==> config.mk <==
export PLATFORM = asap7
export DESIGN_NAME = anim_frame_seq
export DESIGN_NICKNAME = d
export VERILOG_FILES = /design/src/rtl/anim_frame_seq.sv
export SDC_FILE = /design/constraint.sdc
export NUM_CORES = 1
export LEC_CHECK = 0
export BUFFER_PORTS_ARGS = -buffer_cell BUFx2_ASAP7_75t_R
export CORE_MARGIN = 1
export CORE_UTILIZATION = 35
export CORNER = TC
export DETAILED_ROUTE_END_ITERATION = 16
export PLACE_DENSITY = 0.63
export SLEW_MARGIN = 40
export SYNTH_ARGS = -nofsm -noshare
export SYNTH_HDL_FRONTEND = slang
export SYNTH_SLANG_ARGS = --single-unit
==> constraint.sdc <==
# times in ps, capacitances in fF
create_clock -name clk -period 390 [get_ports clk]
set_input_delay 19.5 -clock clk [delete_from_list [all_inputs] [get_ports clk]]
set_output_delay 19.5 -clock clk [all_outputs]
set_load 1 [all_outputs]
==> src/rtl/anim_frame_seq.sv <==
`default_nettype none
// ============================================================================
// Module      : anim_frame_seq
// Description : Frame index sequencer for the LED animation pattern decoders.
//               Programmable-rate playback with reverse, loop, pause and stop.
// Revision    : 1.0 - initial release
// ============================================================================
module anim_frame_seq #(
  parameter int TICK_DIV   = 12500000,
  parameter int FRAME_LAST = 31,
  parameter int CNT_W      = 24
) (
  input  logic       clk,
  input  logic       rst,
  input  logic       start,
  input  logic       stop,
  input  logic       pause,
  input  logic       loop,
  input  logic       rev,
  input  logic [1:0] speed,
  output logic [4:0] frame,
  output logic       step,
  output logic       busy,
  output logic       done
);

  typedef enum logic [1:0] {
    ST_IDLE = 2'd0,
    ST_RUN  = 2'd1,
    ST_DONE = 2'd2
  } state_t;

  localparam logic [CNT_W-1:0] c_div  = CNT_W'(TICK_DIV);
  localparam logic [4:0]       c_last = 5'(FRAME_LAST);

  state_t           r_state, w_state_nxt;
  logic [CNT_W-1:0] r_cnt, w_cnt_nxt;
  logic [4:0]       r_frame, w_frame_nxt;
  logic             r_step, w_step_nxt;
  logic             r_loop, w_loop_nxt;
  logic             r_rev, w_rev_nxt;
  logic [CNT_W-1:0] w_limit;
  logic             w_at_end;

  // Period is recomputed every cycle so speed changes take effect immediately.
  assign w_limit  = (c_div >> speed) - CNT_W'(1);
  assign w_at_end = r_rev ? (r_frame == 5'd0) : (r_frame == c_last);

  always_ff @(posedge clk) begin
    if (rst) begin
      r_state <= ST_IDLE;
      r_cnt   <= '0;
      r_frame <= '0;
      r_step  <= 1'b0;
      r_loop  <= 1'b0;
      r_rev   <= 1'b0;
    end else begin
      r_state <= w_state_nxt;
      r_cnt   <= w_cnt_nxt;
      r_frame <= w_frame_nxt;
      r_step  <= w_step_nxt;
      r_loop  <= w_loop_nxt;
      r_rev   <= w_rev_nxt;
    end
  end

  always_comb begin
    w_state_nxt = r_state;
    w_cnt_nxt   = r_cnt;
    w_frame_nxt = r_frame;
    w_step_nxt  = 1'b0;
    w_loop_nxt  = r_loop;
    w_rev_nxt   = r_rev;

    if (stop) begin
      w_state_nxt = ST_IDLE;
      w_cnt_nxt   = '0;
      w_frame_nxt = '0;
    end else if (start) begin
      w_state_nxt = ST_RUN;
      w_cnt_nxt   = '0;
      w_frame_nxt = rev ? c_last : 5'd0;
      w_step_nxt  = 1'b1;
      w_loop_nxt  = loop;
      w_rev_nxt   = rev;
    end else begin
      case (r_state)
        ST_RUN: begin
          if (!pause) begin
            if (r_cnt >= w_limit) begin
              w_cnt_nxt = '0;
              if (!w_at_end) begin
                w_frame_nxt = r_rev ? (r_frame - 5'd1) : (r_frame + 5'd1);
                w_step_nxt  = 1'b1;
              end else if (r_loop) begin
                w_frame_nxt = r_rev ? c_last : 5'd0;
                w_step_nxt  = 1'b1;
              end else begin
                // One-shot end: frame holds its final value in DONE.
                w_state_nxt = ST_DONE;
              end
            end else begin
              w_cnt_nxt = r_cnt + CNT_W'(1);
            end
          end
        end
        ST_DONE: w_cnt_nxt = '0;
        default: begin
          w_state_nxt = ST_IDLE;
          w_cnt_nxt   = '0;
        end
      endcase
    end
  end

  assign frame = r_frame;
  assign step  = r_step;
  assign busy  = (r_state == ST_RUN);
  assign done  = (r_state == ST_DONE);

endmodule
`default_nettype wire

==> summary.txt, run 1 <==
CTS
  • CTS Buf Count: 5
  • H-tree levels: 2
  • Clock Latency Late Sink: 52 ps
  • Clk root buf: BUFx2
  • Sink Count: 34
  • Post-CTS sizing: 0
  • Clk slew on worst S/H paths: between 30 and 40 ps
  • CTS tree: done
  • Clk buf depth: 2

Place
  • IO buf count: 16
  • Setup Slack @ Placement: 8.14 ps
  • RePlAce Congestion: ~0.53
  • DPL Wire Length: 422 um

Power and ir drop
  • Power, Total: 0.195 mW
  • Worst vdd ir: approximately 1.3 mV
  • P per Cell Area: 5500 nW/um2
  • Leakage power total: 33.5 nW

Synthesis
  • XOR/XNOR Fraction of Synth Area: 0.0483
  • Synth async-reset ratio: 0
  • Post-synthesis simple-gate area fraction: 0.335
  • Sequential share of the synthesized area: 0.328
  • Yosys top cell area share: 0.328
  • Netlist cell types: 28
  • Mapped Cells: 250
  • Synth Net Count: 261
  • Synth area leader: DFFHQNx1
  • Complex-gate fraction of the synthesized area: 0.214
  • Syn. warnings: 1
  • Largest family of logic cells by synthesized area: simple AND/OR/NAND/NOR gates
  • Top FF cell, synth: DFFHQNx1
  • Mean Syn Cell Area: 0.121 um2
  • Synth area leaders: DFFHQNx1 33%, AND3x1 7.8%, NAND2x1 6.1%
  • Post-synthesis adder-cell area fraction: 0.0135
  • Mapped Area: 30.2 um2
  • Seq cells post-synth: 34

Cells and area
  • Share of layout cells above drive strength 1: 0.362
  • Layout area overhead: 17.6%
  • Util after Layout: 0.419
  • N_diodes: 0
  • Total Nets Final: 298

Setup path
  • FF-to-FF Start: r_cnt[3]
  • Crit Path Max Fanout: 4
  • Setup crit end kind: flop
  • Critical Path Source: r_cnt[3]
  • CP required: 431 ps
  • Kind of critical path: flop to flop
  • Worst EP arrival: 418 ps
  • Critical Path Source Type: flop

STA
  • Period utilisation layout: 0.965
  • Hold Fails Final Rpt: 0
  • Final WS setup: 13.6 ps
  • TNS Setup: 0 ps
  • RSZ-0062 raised after global routing: no
  • Fin crit period: 376 ps
  • Final Setup Violations: 0
  • Final hold slack: 7.85 ps
  • Rel. slew slack: 0.765
  • Pins over their slew limit: 0
  • Clk_skew: 5.26 ps
  • Tightest Pin Transition: 75.3 ps
  • FMAX: about 2700 MHz

Floorplan
  • Die H: 11.3 um
  • Initial Utilization: 0.356
  • Core ar.: roughly 85 um2
  • Die footprint: 127 um2
  • Die Wd: 11.3 um
  • Num rows: 34
  • I/O Pins: 17

Global route
  • Total grt overflow: 0
  • GRT Resource Usage Total: 0.0557
  • Largest net degree at the start of global routing: 25
  • Vias in the first global route: 2153
  • First-pass GRT wire length: ~920 um

Detailed routing
  • Starting DRC count in detailed routing: 17
  • Drt first pass iters: 3
  • WL per Instance: 1.57 um
  • DRC errors left: 0
  • Vias per cell: 6.50
  • Detail Route Antenna Nets: 0
  • WL final: 557 um
  • Via count: around 2.3k

Hold path
  • Min-Delay Path Class: input port to flop
  • Hold Startpoint: rst

Run
  • Max-cap viol count: 0

Outcome
  • Status: completed
==> kinds of logic (layout without fill, tap and decap cells) <==
| group | Yosys count | in the layout |
|---|---|---|
| AND/OR/NAND/NOR | 112 | 112 |
| buffers and inverters | 35 | 72 |
| AO/OA/AOI/OAI | 58 | 58 |
| adder cells (fa/ha/maj) | 2 | 2 |
| XOR/XNOR | 9 | 9 |
| flip-flops | 34 | 34 |
==> cells in the mapped netlist (all sizes together) (2+ instances only) <==
library cell	n
AND2	13
AND3	27
AND4	2
AND5	2
AO21	17
AO32	3
AOI21	2
AOI211	3
BUF	10
DFFHQN	34
FA	2
INV	25
NAND2	21
NOR2	7
OA21	10
OA211	12
OAI21	7
OR2	12
OR3	16
OR4	7
OR5	5
XNOR2	6
XOR2	3
==> path summary, 6_finish.rpt <==
path / slack, ps / endpoint / depth (start not counted)
worst max-delay path: 14 / r_cnt[22] / 8
worst min-delay path: 8 / r_rev / 3
worst max register to register: 14 / r_cnt[22] / 8
worst min register to register: 74 / r_cnt[19] / 2
==> per-stage QoR <==
stage	cells	cell area (um2)
after floorplan	250	30.2
after global placement	344	34.4
after detailed placement	344	34.4
after CTS	353	35.4
after global routing	355	35.5
final	355	35.5
==> report_power, final <==
group          internal (mW)  leakage (nW)  switching, mW
Combinational         0.0100          25.1         0.0109
Clock                 0.0345         0.955         0.0349
Sequential             0.104          7.47        0.00124
==> layout make-up <==
type / count / area, um2
clock buffer: 7 / 0.773
inverter: 25 / 1.09
multi-input combinational: 181 / 18.5
sequential: 34 / 9.91
timing repair buffer: 40 / 3.28
fill: 450 / 49.3
tap: 68 / 1.98
==> state kept, by name, summed over array words and instances (netlist names) <==
register and cells:
r_rev 1, r_state 2, step 1, r_cnt 24, frame 5, r_loop 1
==> worst max-delay path, cell delays in order, from the launching register on <==
cell and delay [ps]:
DFFHQNx1 58, OR5x1 53, OR5x1 52, OR4x1 49
OR3x1 35, OR3x1 40, OR3x1 44, XNOR2x1 15
AND2x2 21
==> cell usage in the layout, fill, tap and decap left out, drive strengths merged <==
master	instances
FA	2
OR4	7
OR3	16
AND4	2
XNOR2	6
AND5	2
AND3	27
OA31	1
AOI211	3
OA21	10
XOR2	3
BUF	47
AO21	17
AOI21	2
AO32	3
DFFHQN	34
OR5	5
NAND2	21
OAI21	7
OR2	12
AO221	1
AND2	13
OA33	1
OA211	12
NOR2	7
INV	25
AO22	1
==> what timing repair did <==
| item | CTS | global route |
|---|---|---|
| endpoints found under the setup margin | 0 | 2 |
| hold buffers | 2 | 1 |
| setup buffers | 0 | 1 |
| endpoints found under the hold margin | 2 | 1 |
==> per-layer routing <==
| layer | routed length, um | up-vias | track usage |
|---|---|---|---|
| M7 | 0 | - | 0 |
| M6 | 0 | 0 | 0 |
| M5 | 21 | 0 | 0.0154 |
| M4 | 25 | 17 | 0.0129 |
| M3 | 278 | 80 | 0.113 |
| M2 | 232 | 1261 | 0.129 |
| M1 | - | 949 | - |
(Power assumes the default switching activity.)
==> run 2: changes to the inputs <==
CORE_MARGIN = 3   (was 1)
==> run 2 against run 1 <==
Worst setup slack gained 2.7 ps. Hold slack lost 2.5 ps. Maximum frequency grew 0.72%. Sequential share of layout area is essentially flat. Critical path depth is the same. Design area is essentially flat. Clock skew shrank 0.35 ps. Global-route usage shrank 2.5 points. Flip-flop and latch count is the same. Sequential power is essentially flat. Final cell count grew 0.56%. Total power shrank 6.7%.
==> summary.txt, run 2 (synthesized netlist as in run 1, its figures left out) <==
Outcome
  • Status: completed

Power and ir drop
  • Leakage power total: 33.8 nW
  • Reg power frac: 0.576
  • Gate power share: 0.114
  • Power, Total: ~0.18 mW
  • P per Cell Area: about 5000 nW/um2
  • Clk pwr share: 0.310
  • Total internal power: 0.130 mW
  • Switching share of total power: 0.284
  • Sw Pwr: 0.0517 mW
  • Worst vdd ir: 0.979 mV

Global route
  • Vias in the first global route: 2120
  • Largest net degree at the start of global routing: 16
  • Total grt overflow: 0
  • First-pass GRT wire length: 952 um
  • GRT Resource Usage Total: 0.0303

CTS
  • CTS Buf Count: 5
  • Post-CTS sizing: 0
  • H-tree levels: 2
  • Sink Count: 34
  • Clock Latency Late Sink: about 54 ps
  • Clk root buf: BUFx2
  • Clk slew on worst S/H paths: roughly 37 ps
  • Clk buf depth: 2
  • Setup Buffers After CTS: 0
  • CTS tree: done

Setup path
  • R2R Setup Slk: 16 ps
  • CP cell instances: OR5x1 -> OR5x1 -> OR4x1 -> OR3x1 -> OR3x1 -> OR3x1 -> XNOR2x1 -> AND2x2
  • FF-to-FF Start: r_cnt[3]
  • Kind of critical path: flop to flop
  • Slowest-stage cell, CP: DFFHQNx1
  • R2R depth: 8
  • CP most frequent cell: OR3x1
  • Setup crit end kind: flop
  • Critical Path Source: r_cnt[3]
  • Critical path depth: 8
  • CP Capture Point: r_cnt[22]
  • Largest stage delay, worst path: around 59 ps
  • Critical Path Source Type: flop
  • Worst r2r dst: r_cnt[22]
  • CP bufs+invs: 0
  • Worst EP arrival: 416 ps
  • CP required: between 400 and 500 ps
  • Crit-path leading delay family: simple AND/OR/NAND/NOR gates
  • Crit Path Max Fanout: 4

STA
  • Final Setup Violations: 0
  • RSZ-0062 raised after global routing: no
  • Clk_skew: 4.91 ps
  • FMAX: 2680 MHz
  • Final WS setup: 16.3 ps
  • Hold Fails Final Rpt: 0
  • TNS Setup: 0 ps
  • Fin crit period: 374 ps
  • Period utilisation layout: 0.958
  • Pins over their slew limit: 0
  • Rel. slew slack: 0.736
  • Final hold slack: 5.34 ps
  • Tightest Pin Transition: 84.6 ps

Cells and area
  • N_diodes: 0
  • Commonest non-fill, non-tap cell in the layout: DFFHQNx1
  • Util after Layout: 0.432
  • Layout area overhead: 17.7%
  • Total Nets Final: 301
  • Post-route insts no fill: 357
  • Share of layout cells above drive strength 1: 0.371
  • Max FFs per register: 24
  • Final instance area: 35.5 um2
  • Biggest register: r_cnt
  • Most frequent cells in the layout: 34 x DFFHQNx1, 27 x AND3x1, 25 x INVx1, 25 x BUFx2, 22 x BUFx3

Detailed routing
  • Top layer in use: M5
  • Vias per cell: 6.32
  • Drt first pass iters: 4
  • Detail Route Antenna Nets: 0
  • DR WL M3: 256 um
  • DRC errors left: 0
  • WL final: 575 um
  • Starting DRC count in detailed routing: 80
  • Via count: roughly 2.3k
  • M4 routed WL: 32 um
  • M2 wire length: 254 um
  • WL per Instance: 1.61 um

Hold path
  • Min-Delay Path Class: input port to flop
  • Hold Crit Depth: 3

Place
  • DP Cell Count: 345
  • Setup Slack @ Placement: 22.7 ps
  • Placed cell areas: ~35 um2
  • DPL Wire Length: 460 um
  • IO buf count: 16
  • RePlAce Congestion: 0.574

Floorplan
  • Die Wd: 15.3 um
  • Die H: 15.3 um
  • Initial Utilization: 0.367
  • I/O Pins: 17
  • Core ar.: approximately 80 um2
  • Num rows: 33
  • Die footprint: 234 um2

Run
  • Max-cap viol count: 0
run 2: how the worst min path moves through the flow:
| stage | startpoint | end | slack, ps |
|---|---|---|---|
| 6_report | rst | r_rev | 5 |
| 4_1_cts | rst | r_rev | 4 |
| 2_1_floorplan | pause | r_cnt[1] | 31 |
| 5_1_grt | rst | r_rev | 3 |
| 3_3_place_gp | loop | r_loop | 56 |
| 3_5_place_dp | loop | r_loop | 56 |
run 2: area by class of cell:
class                   instances  area (um2)
flip-flops and latches         34        9.91
well taps                      66        1.92
clock inverters                 3       0.248
fillers                       433        46.7
inverters                      25        1.09
repair buffers                 43        3.53
multi-input cells             181        18.5
clock buffers                   5       0.365
run 2: power groups by stage:
stage | Combinational (mW) | Sequential (mW) | Clock (mW)
4_1_cts | 0.0209 | 0.105 | 0.0576
2_1_floorplan | 0.0156 | 0.109 | 0
5_1_grt | 0.0220 | 0.105 | 0.0601
3_3_place_gp | 0.0202 | 0.110 | 0
3_5_place_dp | 0.0202 | 0.110 | 0
6_report | 0.0208 | 0.105 | 0.0564
run 2: tightest hold or removal path: stages:
cell and delay [ps]:
BUFx2 16, INVx1 8, OA211x2 34
run 2: repair_timing:
action                                 4_1_cts  5_1_grt
setup endpoints to repair                    0        0
hold buffers                                 4        0
endpoints found under the hold margin        4        0
run 2: layer usage:
layer | up-vias | track usage
M7 | - | 0
M6 | 0 | 0
M5 | 0 | 0.0145
M4 | 20 | 0.00661
M3 | 86 | 0.0542
M2 | 1195 | 0.0725
M1 | 956 | -
==> run 3: changes to the inputs <==
--- a/config.mk
+++ b/config.mk
@@ -7,4 +7,5 @@
 export LEC_CHECK = 0
 export BUFFER_PORTS_ARGS = -buffer_cell BUFx2_ASAP7_75t_R
+export CAP_MARGIN = 0
 export CORE_MARGIN = 3
 export CORE_UTILIZATION = 35
@@ -12,4 +13,5 @@
 export DETAILED_ROUTE_END_ITERATION = 16
 export PLACE_DENSITY = 0.63
+export SKIP_CTS_REPAIR_TIMING = 1
 export SLEW_MARGIN = 40
 export SYNTH_ARGS = -nofsm -noshare
==> constraint.sdc (replaced) <==
# times in ps, capacitances in fF
create_clock -name clk -period 390 [get_ports clk]
set_input_delay 19.5 -clock clk [delete_from_list [all_inputs] [get_ports clk]]
set_output_delay 19.5 -clock clk [all_outputs]
set_load 0.5 [all_outputs]
==> run 3 against run 2 <==
First-iteration DRC count down 3.8%. Clock power about the same. Design area unchanged. Clock skew up 0.23 ps. Via count up 0.22%. Sequential share of layout area unchanged.
==> summary.txt, run 3 (synthesized netlist as in run 1, its figures left out) <==
Global route
  • First-pass GRT wire length: approximately 950 um
  • Largest net degree at the start of global routing: 16
  • GRT Resource Usage Total: 0.0303
  • Vias in the first global route: 2110
  • Total grt overflow: 0

Setup path
  • Critical Path Source Type: flop
  • R2R depth: 8
  • R2R Setup Slk: 16 ps
  • Critical Path Source: r_cnt[3]
  • Crit Path Max Fanout: 4
  • Setup crit end kind: flop
  • CP Capture Point: r_cnt[22]
  • FF-to-FF Start: r_cnt[3]
  • CP required: 433 ps
  • Worst r2r dst: r_cnt[22]
  • Kind of critical path: flop to flop
  • Worst EP arrival: 416 ps

Floorplan
  • Num rows: 33
  • Initial Utilization: 0.367
  • Core ar.: 82.3 um2
  • I/O Pins: 17
  • Die H: roughly 15 um
  • Die Wd: between 15 and 20 um
  • Die footprint: 234 um2

Place
  • DP Cell Count: ~350
  • IO buf count: 16
  • RePlAce Congestion: 0.574
  • DPL Wire Length: 460 um

STA
  • Period utilisation layout: 0.958
  • Final Setup Violations: 0
  • Fin crit period: roughly 370 ps
  • Tightest Pin Transition: 84.5 ps
  • Clk_skew: 5.14 ps
  • Rel. slew slack: 0.736
  • RSZ-0062 raised after global routing: no
  • Pins over their slew limit: 0
  • FMAX: roughly 2700 MHz
  • Hold Fails Final Rpt: 0

Cells and area
  • Total Nets Final: 301
  • Share of layout cells above drive strength 1: 0.371
  • Post-route insts no fill: 357
  • N_diodes: 0
  • Most frequent cells in the layout: 34 x DFFHQNx1, 27 x AND3x1, 25 x INVx1, 25 x BUFx2, 22 x BUFx3
  • Commonest non-fill, non-tap cell in the layout: DFFHQNx1
  • Layout area overhead: 17.7%
  • Biggest register: r_cnt
  • Max FFs per register: 24
  • Fillers: 436
  • Util after Layout: 0.432

Power and ir drop
  • Worst vdd ir: 0.979 mV
  • P per Cell Area: 5120 nW/um2
  • Power, Total: 0.182 mW
  • Leakage power total: ~34 nW

Detailed routing
  • Drt first pass iters: 3
  • Starting DRC count in detailed routing: a little under 80
  • Detail Route Antenna Nets: 0
  • Vias per cell: approximately 6.3
  • WL per Instance: 1.61 um
  • Via count: 2262
  • DRC errors left: 0
  • WL final: 573 um

CTS
  • Clk slew on worst S/H paths: 37 ps
  • Clk root buf: BUFx2
  • CTS tree: done
  • H-tree levels: 2
  • Sink Count: 34
  • Clk buf depth: 2
  • CTS Buf Count: 5
  • Clock Latency Late Sink: around 54 ps

Hold path
  • Hold Startpoint: rst
  • Min-Delay Path Class: input port to flop

Run
  • Max-cap viol count: 0

Outcome
  • Status: completed
[run 3: cell counts in the layout (fill, tap and decap cells not counted)]
No cell type changed its count.
[run 3: power by group]
| part | leakage [nW] | switching, mW | internal [mW] |
|---|---|---|---|
| clock | 0.622 | 0.0397 | 0.0169 |
| sequential | 7.47 | 0.00125 | 0.104 |
| combinational | 25.7 | 0.0107 | 0.00996 |
[run 3: how the worst min path moves through the flow]
| stage | to | slack [ps] | depth (start not counted) |
|---|---|---|---|
| finish | r_rev | 5 | 3 |
| global route | r_rev | 3 | 3 |
| CTS | r_loop | -10 | 2 |
| detailed placement | r_loop | 56 | 2 |
| global placement | r_loop | 56 | 2 |
| floorplan | r_cnt[1] | 31 | 2 |
[run 3: layout make-up]
type | instances | area [um2] | area share
Clock inverter | 3 | 0.248 | 0.00697
Tap cell | 66 | 1.92 | 0.0541
Timing Repair Buffer | 43 | 3.53 | 0.0993
Sequential cell | 34 | 9.91 | 0.279
Inverter | 25 | 1.09 | 0.0308
Clock buffer | 5 | 0.365 | 0.0103
Multi-Input combinational cell | 181 | 18.5 | 0.520
[run 3: critical path, cell delays in order (launching register included)]
cell and delay, ps:
DFFHQNx1 59, OR5x1 53, OR5x1 51, OR4x1 44, OR3x1 32, OR3x1 40
OR3x1 43, XNOR2x1 16, AND2x2 22
[run 3: stage by stage]
step / TNS (ps) / instance area, um2 / worst slack (ps) / hold slack (ps)
floorplan: -43.9 / 30.2 / -18.1 / 30.8
global placement: 0 / 34.6 / 28.7 / 56.2
detailed placement: 0 / 34.6 / 22.7 / 55.9
CTS: 0 / 35.3 / 15.7 / -10.0
global route: 0 / 35.5 / 6.12 / 3.21
finish: 0 / 35.5 / 16.4 / 5.41
[run 3: routing by layer]
metal,up-vias,part of all wire,routed length (um),track usage
M7,-,0,0,0
M6,0,0,0,0
M5,0,0.052,30,0.0145
M4,18,0.058,33,0.00661
M3,84,0.45,255,0.0542
M2,1204,0.44,254,0.0727
M1,956,-,-,-
